$ cat config.mk
export PLATFORM = asap7
export DESIGN_NAME = multicycle_control
export DESIGN_NICKNAME = d
export VERILOG_FILES = /design/src/rtl/multicycle_control.sv
export SDC_FILE = /design/constraint.sdc
export NUM_CORES = 1
export LEC_CHECK = 0
export ABC_AREA = 1
export ABC_CLOCK_PERIOD_IN_PS = 340
export BUFFER_PORTS_ARGS = -buffer_cell BUFx2_ASAP7_75t_R
export CAP_MARGIN = 20
export CORE_MARGIN = 0.75
export CORE_UTILIZATION = 56
export CORNER = BC
export CTS_BUF_LIST = BUFx4_ASAP7_75t_R
export CTS_CLUSTER_SIZE = 14
export DETAILED_ROUTE_END_ITERATION = 16
export GPL_TIMING_DRIVEN = 0
export PLACE_DENSITY_LB_ADDON = 0.15
export REMOVE_ABC_BUFFERS = 1
export SLEW_MARGIN = 5
export SYNTH_ARGS = -nofsm -noshare
export SYNTH_HDL_FRONTEND = slang
export SYNTH_SLANG_ARGS = --single-unit
$ cat constraint.sdc
# times in ps, capacitances in fF
create_clock -name clk -period 340 [get_ports clk]
set_input_delay 68 -clock clk [delete_from_list [all_inputs] [get_ports clk]]
set_output_delay 68 -clock clk [all_outputs]
set_load 1 [all_outputs]
$ cat src/rtl/multicycle_control.sv
// Multi-cycle MIPS sequencer: steps the shared ALU, unified memory and
// register file through fetch/decode/execute/memory/writeback, waiting on
// the memory ready handshake and flagging unknown opcodes.
module multicycle_control #(
  parameter int OPCODE_W = 6,
  parameter int STATE_W  = 4
) (
  input  logic                clk,
  input  logic                reset_n,
  input  logic [OPCODE_W-1:0] Opcode,
  input  logic                Zero,
  input  logic                mem_ready,
  output logic                PCEn,
  output logic                IorD,
  output logic                MemRead,
  output logic                MemWrite,
  output logic                IRWrite,
  output logic                RegDst,
  output logic                MemtoReg,
  output logic                RegWrite,
  output logic                ALUSrcA,
  output logic [1:0]          ALUSrcB,
  output logic [1:0]          ALUOp,
  output logic                SignZero,
  output logic [1:0]          PCSource,
  output logic [STATE_W-1:0]  state,
  output logic                illegal_op,
  output logic                instr_done
);

  localparam logic [STATE_W-1:0] S_FETCH     = STATE_W'(0);
  localparam logic [STATE_W-1:0] S_DECODE    = STATE_W'(1);
  localparam logic [STATE_W-1:0] S_MEM_ADDR  = STATE_W'(2);
  localparam logic [STATE_W-1:0] S_MEM_READ  = STATE_W'(3);
  localparam logic [STATE_W-1:0] S_MEM_WB    = STATE_W'(4);
  localparam logic [STATE_W-1:0] S_MEM_WRITE = STATE_W'(5);
  localparam logic [STATE_W-1:0] S_EXECUTE   = STATE_W'(6);
  localparam logic [STATE_W-1:0] S_ALU_WB    = STATE_W'(7);
  localparam logic [STATE_W-1:0] S_IMM_EXEC  = STATE_W'(8);
  localparam logic [STATE_W-1:0] S_IMM_WB    = STATE_W'(9);
  localparam logic [STATE_W-1:0] S_BRANCH    = STATE_W'(10);
  localparam logic [STATE_W-1:0] S_JUMP      = STATE_W'(11);

  localparam logic [OPCODE_W-1:0] OP_RTYPE = OPCODE_W'(6'b000000);
  localparam logic [OPCODE_W-1:0] OP_LW    = OPCODE_W'(6'b100011);
  localparam logic [OPCODE_W-1:0] OP_SW    = OPCODE_W'(6'b101011);
  localparam logic [OPCODE_W-1:0] OP_XORI  = OPCODE_W'(6'b001110);
  localparam logic [OPCODE_W-1:0] OP_BNE   = OPCODE_W'(6'b000101);
  localparam logic [OPCODE_W-1:0] OP_J     = OPCODE_W'(6'b000010);

  logic [STATE_W-1:0] r_state;
  logic [STATE_W-1:0] w_next;
  logic               w_pc_write;
  logic               w_branch;
  logic               w_ir_write;

  // State register; reset abandons any instruction in flight.
  always_ff @(posedge clk or negedge reset_n) begin
    if (!reset_n) begin
      r_state <= S_FETCH;
    end else begin
      r_state <= w_next;
    end
  end

  // Next-state and control decode from the current state (Mealy on mem_ready).
  always_comb begin
    w_next     = S_FETCH;
    w_pc_write = 1'b0;
    w_branch   = 1'b0;
    w_ir_write = 1'b0;
    IorD       = 1'b0;
    MemRead    = 1'b0;
    MemWrite   = 1'b0;
    RegDst     = 1'b0;
    MemtoReg   = 1'b0;
    RegWrite   = 1'b0;
    ALUSrcA    = 1'b0;
    ALUSrcB    = 2'b00;
    ALUOp      = 2'b00;
    SignZero   = 1'b0;
    PCSource   = 2'b00;
    illegal_op = 1'b0;
    instr_done = 1'b0;
    case (r_state)
      S_FETCH: begin
        MemRead    = 1'b1;
        ALUSrcB    = 2'b01;
        w_ir_write = mem_ready;
        w_pc_write = mem_ready;
        w_next     = mem_ready ? S_DECODE : S_FETCH;
      end
      S_DECODE: begin
        ALUSrcB = 2'b11;
        case (Opcode)
          OP_RTYPE:     w_next = S_EXECUTE;
          OP_LW, OP_SW: w_next = S_MEM_ADDR;
          OP_XORI:      w_next = S_IMM_EXEC;
          OP_BNE:       w_next = S_BRANCH;
          OP_J:         w_next = S_JUMP;
          default: begin
            illegal_op = 1'b1;
            instr_done = 1'b1;
            w_next     = S_FETCH;
          end
        endcase
      end
      S_MEM_ADDR: begin
        ALUSrcA = 1'b1;
        ALUSrcB = 2'b10;
        w_next  = (Opcode == OP_LW) ? S_MEM_READ : S_MEM_WRITE;
      end
      S_MEM_READ: begin
        MemRead = 1'b1;
        IorD    = 1'b1;
        w_next  = mem_ready ? S_MEM_WB : S_MEM_READ;
      end
      S_MEM_WB: begin
        RegWrite   = 1'b1;
        MemtoReg   = 1'b1;
        instr_done = 1'b1;
      end
      S_MEM_WRITE: begin
        MemWrite   = 1'b1;
        IorD       = 1'b1;
        instr_done = mem_ready;
        w_next     = mem_ready ? S_FETCH : S_MEM_WRITE;
      end
      S_EXECUTE: begin
        ALUSrcA = 1'b1;
        ALUOp   = 2'b10;
        w_next  = S_ALU_WB;
      end
      S_ALU_WB: begin
        RegDst     = 1'b1;
        RegWrite   = 1'b1;
        instr_done = 1'b1;
      end
      S_IMM_EXEC: begin
        ALUSrcA  = 1'b1;
        ALUSrcB  = 2'b10;
        ALUOp    = 2'b11;
        SignZero = 1'b1;
        w_next   = S_IMM_WB;
      end
      S_IMM_WB: begin
        RegWrite   = 1'b1;
        SignZero   = 1'b1;
        instr_done = 1'b1;
      end
      S_BRANCH: begin
        ALUSrcA    = 1'b1;
        ALUOp      = 2'b01;
        PCSource   = 2'b01;
        w_branch   = 1'b1;
        instr_done = 1'b1;
      end
      S_JUMP: begin
        PCSource   = 2'b10;
        w_pc_write = 1'b1;
        instr_done = 1'b1;
      end
      default: w_next = S_FETCH;
    endcase
  end

  // PC and IR loads are suppressed while reset is held, even though FETCH decode is active.
  assign PCEn    = reset_n & (w_pc_write | (w_branch & ~Zero));
  assign IRWrite = reset_n & w_ir_write;
  assign state   = r_state;

endmodule

==> reports/metrics.csv, run 1 <==
metric;value;unit
yosys_warnings;1;
dieArea;36.4;um2
avgViaCountPerCell;5.36;
start_util;0.595;
vias;890;
critPathLaunch;state[2];
cp_max_fo;7;
drc_errors;0;
hold_violations;0;
slew_headroom;0.766;
ant_nets;0;
seq_power_share;0.182;
largest_register_ffs;4;
switching_share;0.425;
slew_violations;0;
finalWorstSetupSlack;69.0;ps
combPwrFrac;0.567;
grt_pass1_wl;341;um
fmax;3.69;GHz
peakVddDrop;1.95;mV
dp_slack;105;ps
rows;16;
tns;0;ps
critPathRequiredTime;272;ps
cts_resized;0;
wirelength;197;um
cp_cell_sequence;AND2x4 > NAND2x2 > INVx4 > NAND3x2 > NOR2x1 > BUFx2;
critical_path_buf_inv_count;2;
power_density;7600;nW/um2
nNetsFinal;146;
critPathTopFamily;simple AND/OR/NAND/NOR gates;
gp_congestion;0.502;
post-route-util;0.756;
numCtsBuffers;3;
placedInstanceArea;14.3;um2
grt_usage;0.0768;
slowest_stage;DFFASRHQNx1;
yosys.area_share.simple;0.584;
outcome;complete, no violations;
synth_xor_area_frac;0;
syn2layout_area_growth;27.1;%
path_class;register to output port;
cts_setup_buffers;0;
hpwl;182;um
synth_seq_cells;4;
cp-start-kind;register;
clock_skew;0.459;ps
cts-root-buf;BUFx4;
avgSynthCellArea;0.114;um2
pwr-share-clk;0.251;
rsz0062_at_grt;false;
finalWorstPathRequiredPeriod;271;ps
worst_pin_slew;74.9;ps
grt_pass1_vias;918;
end_kind;output port;
yosysSeqAreaShare;0.132;
clock_latency;33;ps
synth_compound_gate_area_share;0.167;
synth_comb_area_leader;simple AND/OR/NAND/NOR gates;
port-buffer-count;31;
diodes;0;
fin_crit_sh;0.797;
synth_top_area_frac;0.132;
leakage;9.11;nW
p_int;64.0;uW
fp.dieW;6.04;um
io_pins;32;
grt-ovfl-total;0;
critPathMaxStageDelay;70;ps
synthCells;101;
wl_per_cell;1.19;um
hp-class;input port to asynchronous set/reset pin;
yosys-top-cells-area;DFFASRHQNx1, NAND2x1, NOR2x1;
p_sw;47.3;uW
clockBufferDepth;2;
finalInstanceArea;14.6;um2
synthAdderAreaFrac;0;
rr_startpoint;state[3];
synth_top_area_cell;DFFASRHQNx1;
syn_area;11.5;um2
fp.dieH;6.04;um
grt_max_degree;8;
ctsHoldBuffers;0;
drtPass1Iterations;2;
clk_pin_slew_worst_paths;7;ps
coreArea;19.4;um2
synth.distinct_cells;25;
numClockSinks;4;
arrival;203;ps
cts_htree_levels;1;
drive_gt1_frac;0.478;
hold_ws;30.6;ps
max_cap_violations;0;
cts_tree;built;
setup_viol;0;
drt_iter0_drc;24;
## per-stage QoR
step | instances | total power, mW
after global routing | 166 | 0.116
after floorplan | 100 | 0.0645
final | 166 | 0.111
after CTS | 166 | 0.112
after global placement | 163 | 0.0834
after detailed placement | 163 | 0.0840
## cell usage in the layout, fill, tap and decap left out
master / instances
BUFx2: 31
INVx2: 1
NOR2x2: 5
AND3x1: 2
AND2x2: 9
NAND3x2: 1
NAND2x1: 16
INVx1: 8
INVx6: 1
NAND2x2: 5
OAI21x1: 10
OA21x2: 2
NAND3x1: 6
BUFx4: 3
INVx4: 2
AND3x2: 1
TIEHIx1: 4
OR2x2: 1
INVx5: 1
AND2x4: 1
AO21x1: 2
DFFASRHQNx1: 4
AOI21x1: 2
NOR2x1: 15
AO221x1: 1
## cells in the mapped netlist (all sizes together)
master and number:
TIEHI 1, OAI21 10, DFFASRHQN 4, NAND2 21
OR2 1, BUF 4, NOR2 20, AOI21 2
AND3 3, NAND3 7, AND2 10, OA21 2
INV 13, AO221 1, AO21 2
## layer usage
layer  vias to the layer above  share of wire  wire length (um)  global-route usage
M1                         375              -                 -                   -
M2                         449           0.31                61               0.133
M3                          47           0.52               103               0.165
M4                          19          0.081                16              0.0277
M5                           0          0.081                16              0.0489
M6                           0              0                 0                   0
M7                           -              0                 0                   0
## logic make-up (layout without fill, tap and decap cells)
| logic type | count (synthesis) | count (layout) |
|---|---|---|
| buffers and inverters | 17 | 47 |
| AO/OA/AOI/OAI | 17 | 17 |
| AND/OR/NAND/NOR | 62 | 62 |
| other | 1 | 4 |
| flip-flops | 4 | 4 |
## area by class of cell
cell class	count	area (um2)
clock buffer	3	0.306
fill	124	4.72
inverter	13	0.802
multi-input combinational	79	8.65
sequential	4	1.52
tap	32	0.933
tie	4	0.175
timing repair buffer	31	2.26
## power groups by stage
| stage | clock, mW | sequential, mW | combinational [mW] |
|---|---|---|---|
| 2_1_floorplan | 0 | 0.0200 | 0.0444 |
| 3_3_place_gp | 0 | 0.0205 | 0.0630 |
| 3_5_place_dp | 0 | 0.0205 | 0.0636 |
| 4_1_cts | 0.0281 | 0.0203 | 0.0637 |
| 5_1_grt | 0.0291 | 0.0206 | 0.0665 |
| 6_report | 0.0279 | 0.0203 | 0.0631 |
## final timing paths
path	endpoint	slack, ps	depth (start not counted)
worst max-delay path	illegal_op	69	6
worst min-delay path	state[3]	31	1
worst max register to register	state[1]	173	5
worst min register to register	state[1]	82	3
max in group asynchronous	state[0]	300	1
min in group clk	state[0]	63	4
No activity file was read; power rests on OpenSTA's default activity.
==> inputs of run 2 (changes only) <==
--- a/config.mk
+++ b/config.mk
@@ -6,11 +6,11 @@
 export NUM_CORES = 1
 export LEC_CHECK = 0
 export ABC_AREA = 1
-export ABC_CLOCK_PERIOD_IN_PS = 340
+export ABC_CLOCK_PERIOD_IN_PS = 250
 export BUFFER_PORTS_ARGS = -buffer_cell BUFx2_ASAP7_75t_R
 export CAP_MARGIN = 20
 export CORE_MARGIN = 0.75
-export CORE_UTILIZATION = 56
+export CORE_UTILIZATION = 52
 export CORNER = BC
 export CTS_BUF_LIST = BUFx4_ASAP7_75t_R
 export CTS_CLUSTER_SIZE = 14
==> constraint.sdc (replaced) <==
# times in ps, capacitances in fF
create_clock -name clk -period 250 [get_ports clk]
set_input_delay 50 -clock clk [delete_from_list [all_inputs] [get_ports clk]]
set_output_delay 50 -clock clk [all_outputs]
set_load 1 [all_outputs]
==> run 2 against run 1 <==
  * Cell count up 3.0%
  * Clock skew about the same
  * Utilization down 5.4 points
  * Setup slack worse by 57 ps
  * Critical endpoint unchanged
==> reports/metrics.csv, run 2 (synthesis gave the netlist of run 1 again) <==
metric;value;unit;change
layout_commonest_cell;BUFx2;;unchanged
drtPass1Iterations;2;;unchanged
rows;17;;was 16
clock_skew;0.486;ps;was 0.459 ps
fp.dieH;6.21;um;was 6.04 um
total_power;156;uW;was 111 uW
ant_nets;0;;unchanged
slew_headroom;0.861;;was 0.766
cts_tree;built;;unchanged
drt_iter0_drc;17;;was 24
hpwl;188;um;was 182 um
critPathMaxStageDelay;56;ps;was 70 ps
peakVddDrop;5.71;mV;was 1.95 mV
grt-ovfl-total;0;;unchanged
most-common-layout-cells;BUFx2, NAND2x1, NOR2x1;;unchanged
start_util;0.534;;was 0.595
drive_gt1_frac;0.489;;was 0.478
cts-root-buf;BUFx4;;unchanged
cp-start-kind;register;;unchanged
max_cap_violations;0;;unchanged
rr_startpoint;state[1];;was state[3]
grt_max_degree;8;;unchanged
critPathRequiredTime;200;ps;was 272 ps
slew_violations;0;;unchanged
grt_usage;0.0733;;was 0.0768
avgViaCountPerCell;5.16;;was 5.36
slowest_stage;DFFASRHQNx1;;unchanged
finalWorstSetupSlack;11.8;ps;was 69.0 ps
drc_errors;0;;unchanged
outcome;complete, no violations;;unchanged
arrival;188;ps;was 203 ps
leakage;9.77;nW;was 9.11 nW
wl_per_cell;1.20;um;was 1.19 um
path_class;register to output port;;unchanged
gp_congestion;0.494;;was 0.502
placedInstanceArea;14.4;um2;was 14.3 um2
dieArea;38.5;um2;was 36.4 um2
cts_resized;0;;unchanged
rsz0062_at_grt;false;;unchanged
syn2layout_area_growth;31.4;%;was 27.1%
diodes;0;;unchanged
cp_max_fo;5;;was 7
clock_latency;33;ps;about the same
critPathTopFamily;simple AND/OR/NAND/NOR gates;;unchanged
end_kind;output port;;unchanged
fin_crit_sh;0.953;;
vias;882;;was 890
io_pins;32;;unchanged
largest_register_ffs;4;;unchanged
wirelength;205;um;was 197 um
hp-class;input port to asynchronous set/reset pin;;unchanged
fmax;4.20;GHz;
grt_pass1_vias;888;;was 918
cpMostUsedCell;INVx4;;
critPathLaunch;state[1];;was state[2]
dp_slack;32.7;ps;was 105 ps
cts_htree_levels;1;;unchanged
clockBufferDepth;2;;unchanged
nNetsFinal;149;;was 146
numClockSinks;4;;unchanged
clk_pin_slew_worst_paths;7;ps;about the same
setup_viol;0;;unchanged
cp_cell_sequence;INVx4 > NOR2x2 > NAND2x2 > INVx4 > NAND3x2 > NOR2x1 > BUFx2;;was AND2x4 > NAND2x2 > INVx4 > NAND3x2 > NOR2x1 > BUFx2
fp.dieW;6.21;um;was 6.04 um
coreArea;21.6;um2;was 19.4 um2
critical_path_buf_inv_count;3;;was 2
numCtsBuffers;3;;unchanged
worst_pin_slew;44.4;ps;was 74.9 ps
hold_violations;0;;unchanged
grt_pass1_wl;349;um;was 341 um
port-buffer-count;31;;unchanged
finalWorstPathRequiredPeriod;238;ps;
tns;0;ps;unchanged
finalInstanceArea;15.1;um2;was 14.6 um2
power_density;10300;nW/um2;was 7600 nW/um2
## run 2: changes by cell type in the layout (fill, tap and decap cells not counted)
cell and change:
BUFx6f +3
## run 2: repair_timing
action | 4_1_cts | 5_1_grt
pin swaps | 0 | 0
setup endpoints to repair | 2 | 1
setup buffers | 2 | 1
hold buffers | 0 | 0
## run 2: layout make-up
class	instances	area, um2
tap	34	0.991
multi-input combinational	79	8.65
timing repair buffer	34	2.70
clock buffer	3	0.306
sequential	4	1.52
fill	145	6.43
tie	4	0.175
inverter	13	0.802
## run 2: power by group
part	total, mW	internal [mW]	switching [mW]	leakage, nW
logic	0.0979	0.0436	0.0542	9.12
registers	0.0212	0.0196	0.00160	0.424
clock network	0.0373	0.0284	0.00896	0.228
total	0.156	0.0916	0.0648	9.77
## run 2: per-layer routing
metal  global-route usage  up-vias  wire length [um]
M3                  0.178       42               116
M1                      -      381                 -
M5                 0.0294        0                 9
M7                      0        -                 0
M4                 0.0154       16                16
M6                      0        0                 0
M2                  0.129      443                62
## run 2: final timing paths
check	end	slack, ps	cells past startpoint
worst max-delay path	illegal_op	12	7
worst min-delay path	state[0]	13	1
worst max register to register	state[1]	94	5
worst min register to register	state[1]	68	4
max in group asynchronous	state[1]	228	1
min in group clk	state[0]	45	4
## run 2: through the flow
stage / util / hold slack [ps] / std cells
2_1_floorplan: - / 33.1 / 100
3_3_place_gp: 0.667 / 50.4 / 165
3_5_place_dp: 0.667 / 51.0 / 165
4_1_cts: 0.695 / 13.0 / 170
5_1_grt: 0.702 / 12.9 / 171
6_report: 0.702 / 13.1 / 171
==> inputs of run 3 (changes only) <==
--- a/config.mk
+++ b/config.mk
@@ -17,6 +17,7 @@
 export DETAILED_ROUTE_END_ITERATION = 16
 export GPL_TIMING_DRIVEN = 0
 export PLACE_DENSITY_LB_ADDON = 0.15
+export RECOVER_POWER = 100
 export REMOVE_ABC_BUFFERS = 1
 export SLEW_MARGIN = 5
 export SYNTH_ARGS = -nofsm -noshare
==> run 3 against run 2 <==
  * First-iteration DRC count up 94%
  * Total power down 2.7%
  * Utilization down 1.4 points
  * Non-clock buffer count unchanged
  * Sequential share of layout area up 0.21 points
  * Cell area down 2.0%
  * Critical path depth unchanged
  * Global-route usage unchanged
  * Sequential power down 3%
  * Cell count unchanged
  * Combinational power down 4.0%
==> reports/metrics.csv, run 3 (synthesis gave the netlist of run 1 again) <==
metric;value;unit;change
dp_slack;32.7;ps;unchanged
r2r_cells;6;;was 5
rows;17;;unchanged
diodes;0;;unchanged
rr_startpoint;state[3];;was state[1]
hold_violations;0;;unchanged
wirelength;205;um;unchanged
critPathRequiredTime;200;ps;about the same
fp.dieW;6.21;um;unchanged
clock_skew;0.659;ps;was 0.486 ps
grt-ovfl-total;0;;unchanged
place_inst;165;;unchanged
most-common-layout-cells;BUFx2, NAND2x1, NOR2x1;;unchanged
finalWorstSetupSlack;10.8;ps;was 11.8 ps
cp-start-kind;register;;unchanged
path_class;register to output port;;unchanged
start_util;0.534;;unchanged
largest_register_ffs;4;;unchanged
gp_congestion;0.494;;unchanged
hp-class;input port to asynchronous set/reset pin;;unchanged
syn2layout_area_growth;28.7;%;was 31.4%
coreArea;21.6;um2;unchanged
critPathMaxStageDelay;56;ps;about the same
grt_usage;0.0733;;unchanged
nNetsFinal;149;;unchanged
slew_headroom;0.862;;was 0.861
grt_max_degree;8;;unchanged
rsz0062_at_grt;false;;unchanged
fp.dieH;6.21;um;unchanged
post-route-util;0.688;;was 0.702
power_density;10300;nW/um2;about the same
cts-root-buf;BUFx4;;unchanged
slew_violations;0;;unchanged
hpwl;188;um;unchanged
cts_tree;built;;unchanged
clk_pin_slew_worst_paths;8;ps;was 7 ps
drc_errors;0;;unchanged
port-buffer-count;31;;unchanged
layout_commonest_cell;BUFx2;;unchanged
numClockSinks;4;;unchanged
vias;890;;was 882
ant_nets;0;;unchanged
finalWorstPathRequiredPeriod;239;ps;was 238 ps
cts_setup_buffers;2;;unchanged
wl_per_cell;1.20;um;unchanged
grt_pass1_wl;349;um;unchanged
cp_cell_sequence;INVx4 > NOR2x2 > NAND2x2 > INVx4 > NAND3x2 > NOR2x1 > BUFx2;;unchanged
n_fill_cell;150;;was 145
drt_iter0_drc;33;;was 17
cp_max_fo;5;;unchanged
drtPass1Iterations;2;;unchanged
cts_htree_levels;1;;unchanged
setup_viol;0;;unchanged
fin_crit_sh;0.957;;was 0.953
cts_resized;0;;unchanged
drive_gt1_frac;0.467;;was 0.489
worst_pin_slew;44.3;ps;was 44.4 ps
hold_ws;13.0;ps;was 13.1 ps
avgViaCountPerCell;5.20;;was 5.16
tns;0;ps;unchanged
layout.cells.non_filler;171;;unchanged
slowest_stage;DFFASRHQNx1;;unchanged
cpMostUsedCell;INVx4;;unchanged
max_cap_violations;0;;unchanged
end_kind;output port;;unchanged
peakVddDrop;5.23;mV;was 5.71 mV
dieArea;38.5;um2;unchanged
ctsHoldBuffers;0;;unchanged
fmax;4.18;GHz;was 4.20 GHz
io_pins;32;;unchanged
numCtsBuffers;3;;unchanged
clockBufferDepth;2;;unchanged
outcome;complete, no violations;;unchanged
arrival;189;ps;was 188 ps
leakage;9.21;nW;was 9.77 nW
clock_latency;33;ps;about the same
reg2reg_slack;88;ps;was 94 ps
r2r-end;state[1];;unchanged
grt_pass1_vias;888;;unchanged
==> run 3: critical path: cells and delay by family, from the launching register on <==
family	cells	cell delay (ps)
buffers and inverters	3	40
flip-flops	1	56
AND/OR/NAND/NOR	4	57
==> run 3: area by class of cell <==
class | instances | area, um2 | area share
Sequential cell | 4 | 1.52 | 0.102
Tap cell | 34 | 0.991 | 0.0669
Clock buffer | 3 | 0.306 | 0.0206
Inverter | 13 | 0.787 | 0.0531
Timing Repair Buffer | 34 | 2.48 | 0.167
Multi-Input combinational cell | 79 | 8.57 | 0.578
Tie cell | 4 | 0.175 | 0.0118
==> run 3: worst max path at each step <==
| stage | endpoint | slack (ps) | startpoint |
|---|---|---|---|
| CTS | instr_done | 5 | state[0] |
| detailed placement | instr_done | 33 | state[3] |
| finish | illegal_op | 11 | state[1] |
| global placement | illegal_op | 34 | state[2] |
| global route | illegal_op | 4 | state[1] |
| floorplan | illegal_op | 54 | state[2] |
==> run 3: report_power, final <==
part	internal [mW]	leakage [nW]	switching [mW]	total (mW)
clock	0.0284	0.228	0.00929	0.0377
combinational	0.0401	8.55	0.0539	0.0940
sequential	0.0196	0.424	0.000967	0.0206
==> run 3: through the flow <==
| stage | total power [mW] | area (um2) |
|---|---|---|
| 2_1_floorplan | 0.0877 | 11.1 |
| 3_3_place_gp | 0.113 | 14.4 |
| 3_5_place_dp | 0.114 | 14.4 |
| 4_1_cts | 0.154 | 15.0 |
| 5_1_grt | 0.159 | 14.8 |
| 6_report | 0.152 | 14.8 |
==> run 3: routing by layer <==
metal | share of wire | track usage | vias up | wire length [um]
M5 | 0.049 | 0.0294 | 0 | 10
M2 | 0.31 | 0.129 | 449 | 63
M4 | 0.073 | 0.0154 | 16 | 15
M3 | 0.57 | 0.178 | 44 | 116
M6 | 0 | 0 | 0 | 0
M1 | - | - | 381 | -
M7 | 0 | 0 | - | 0
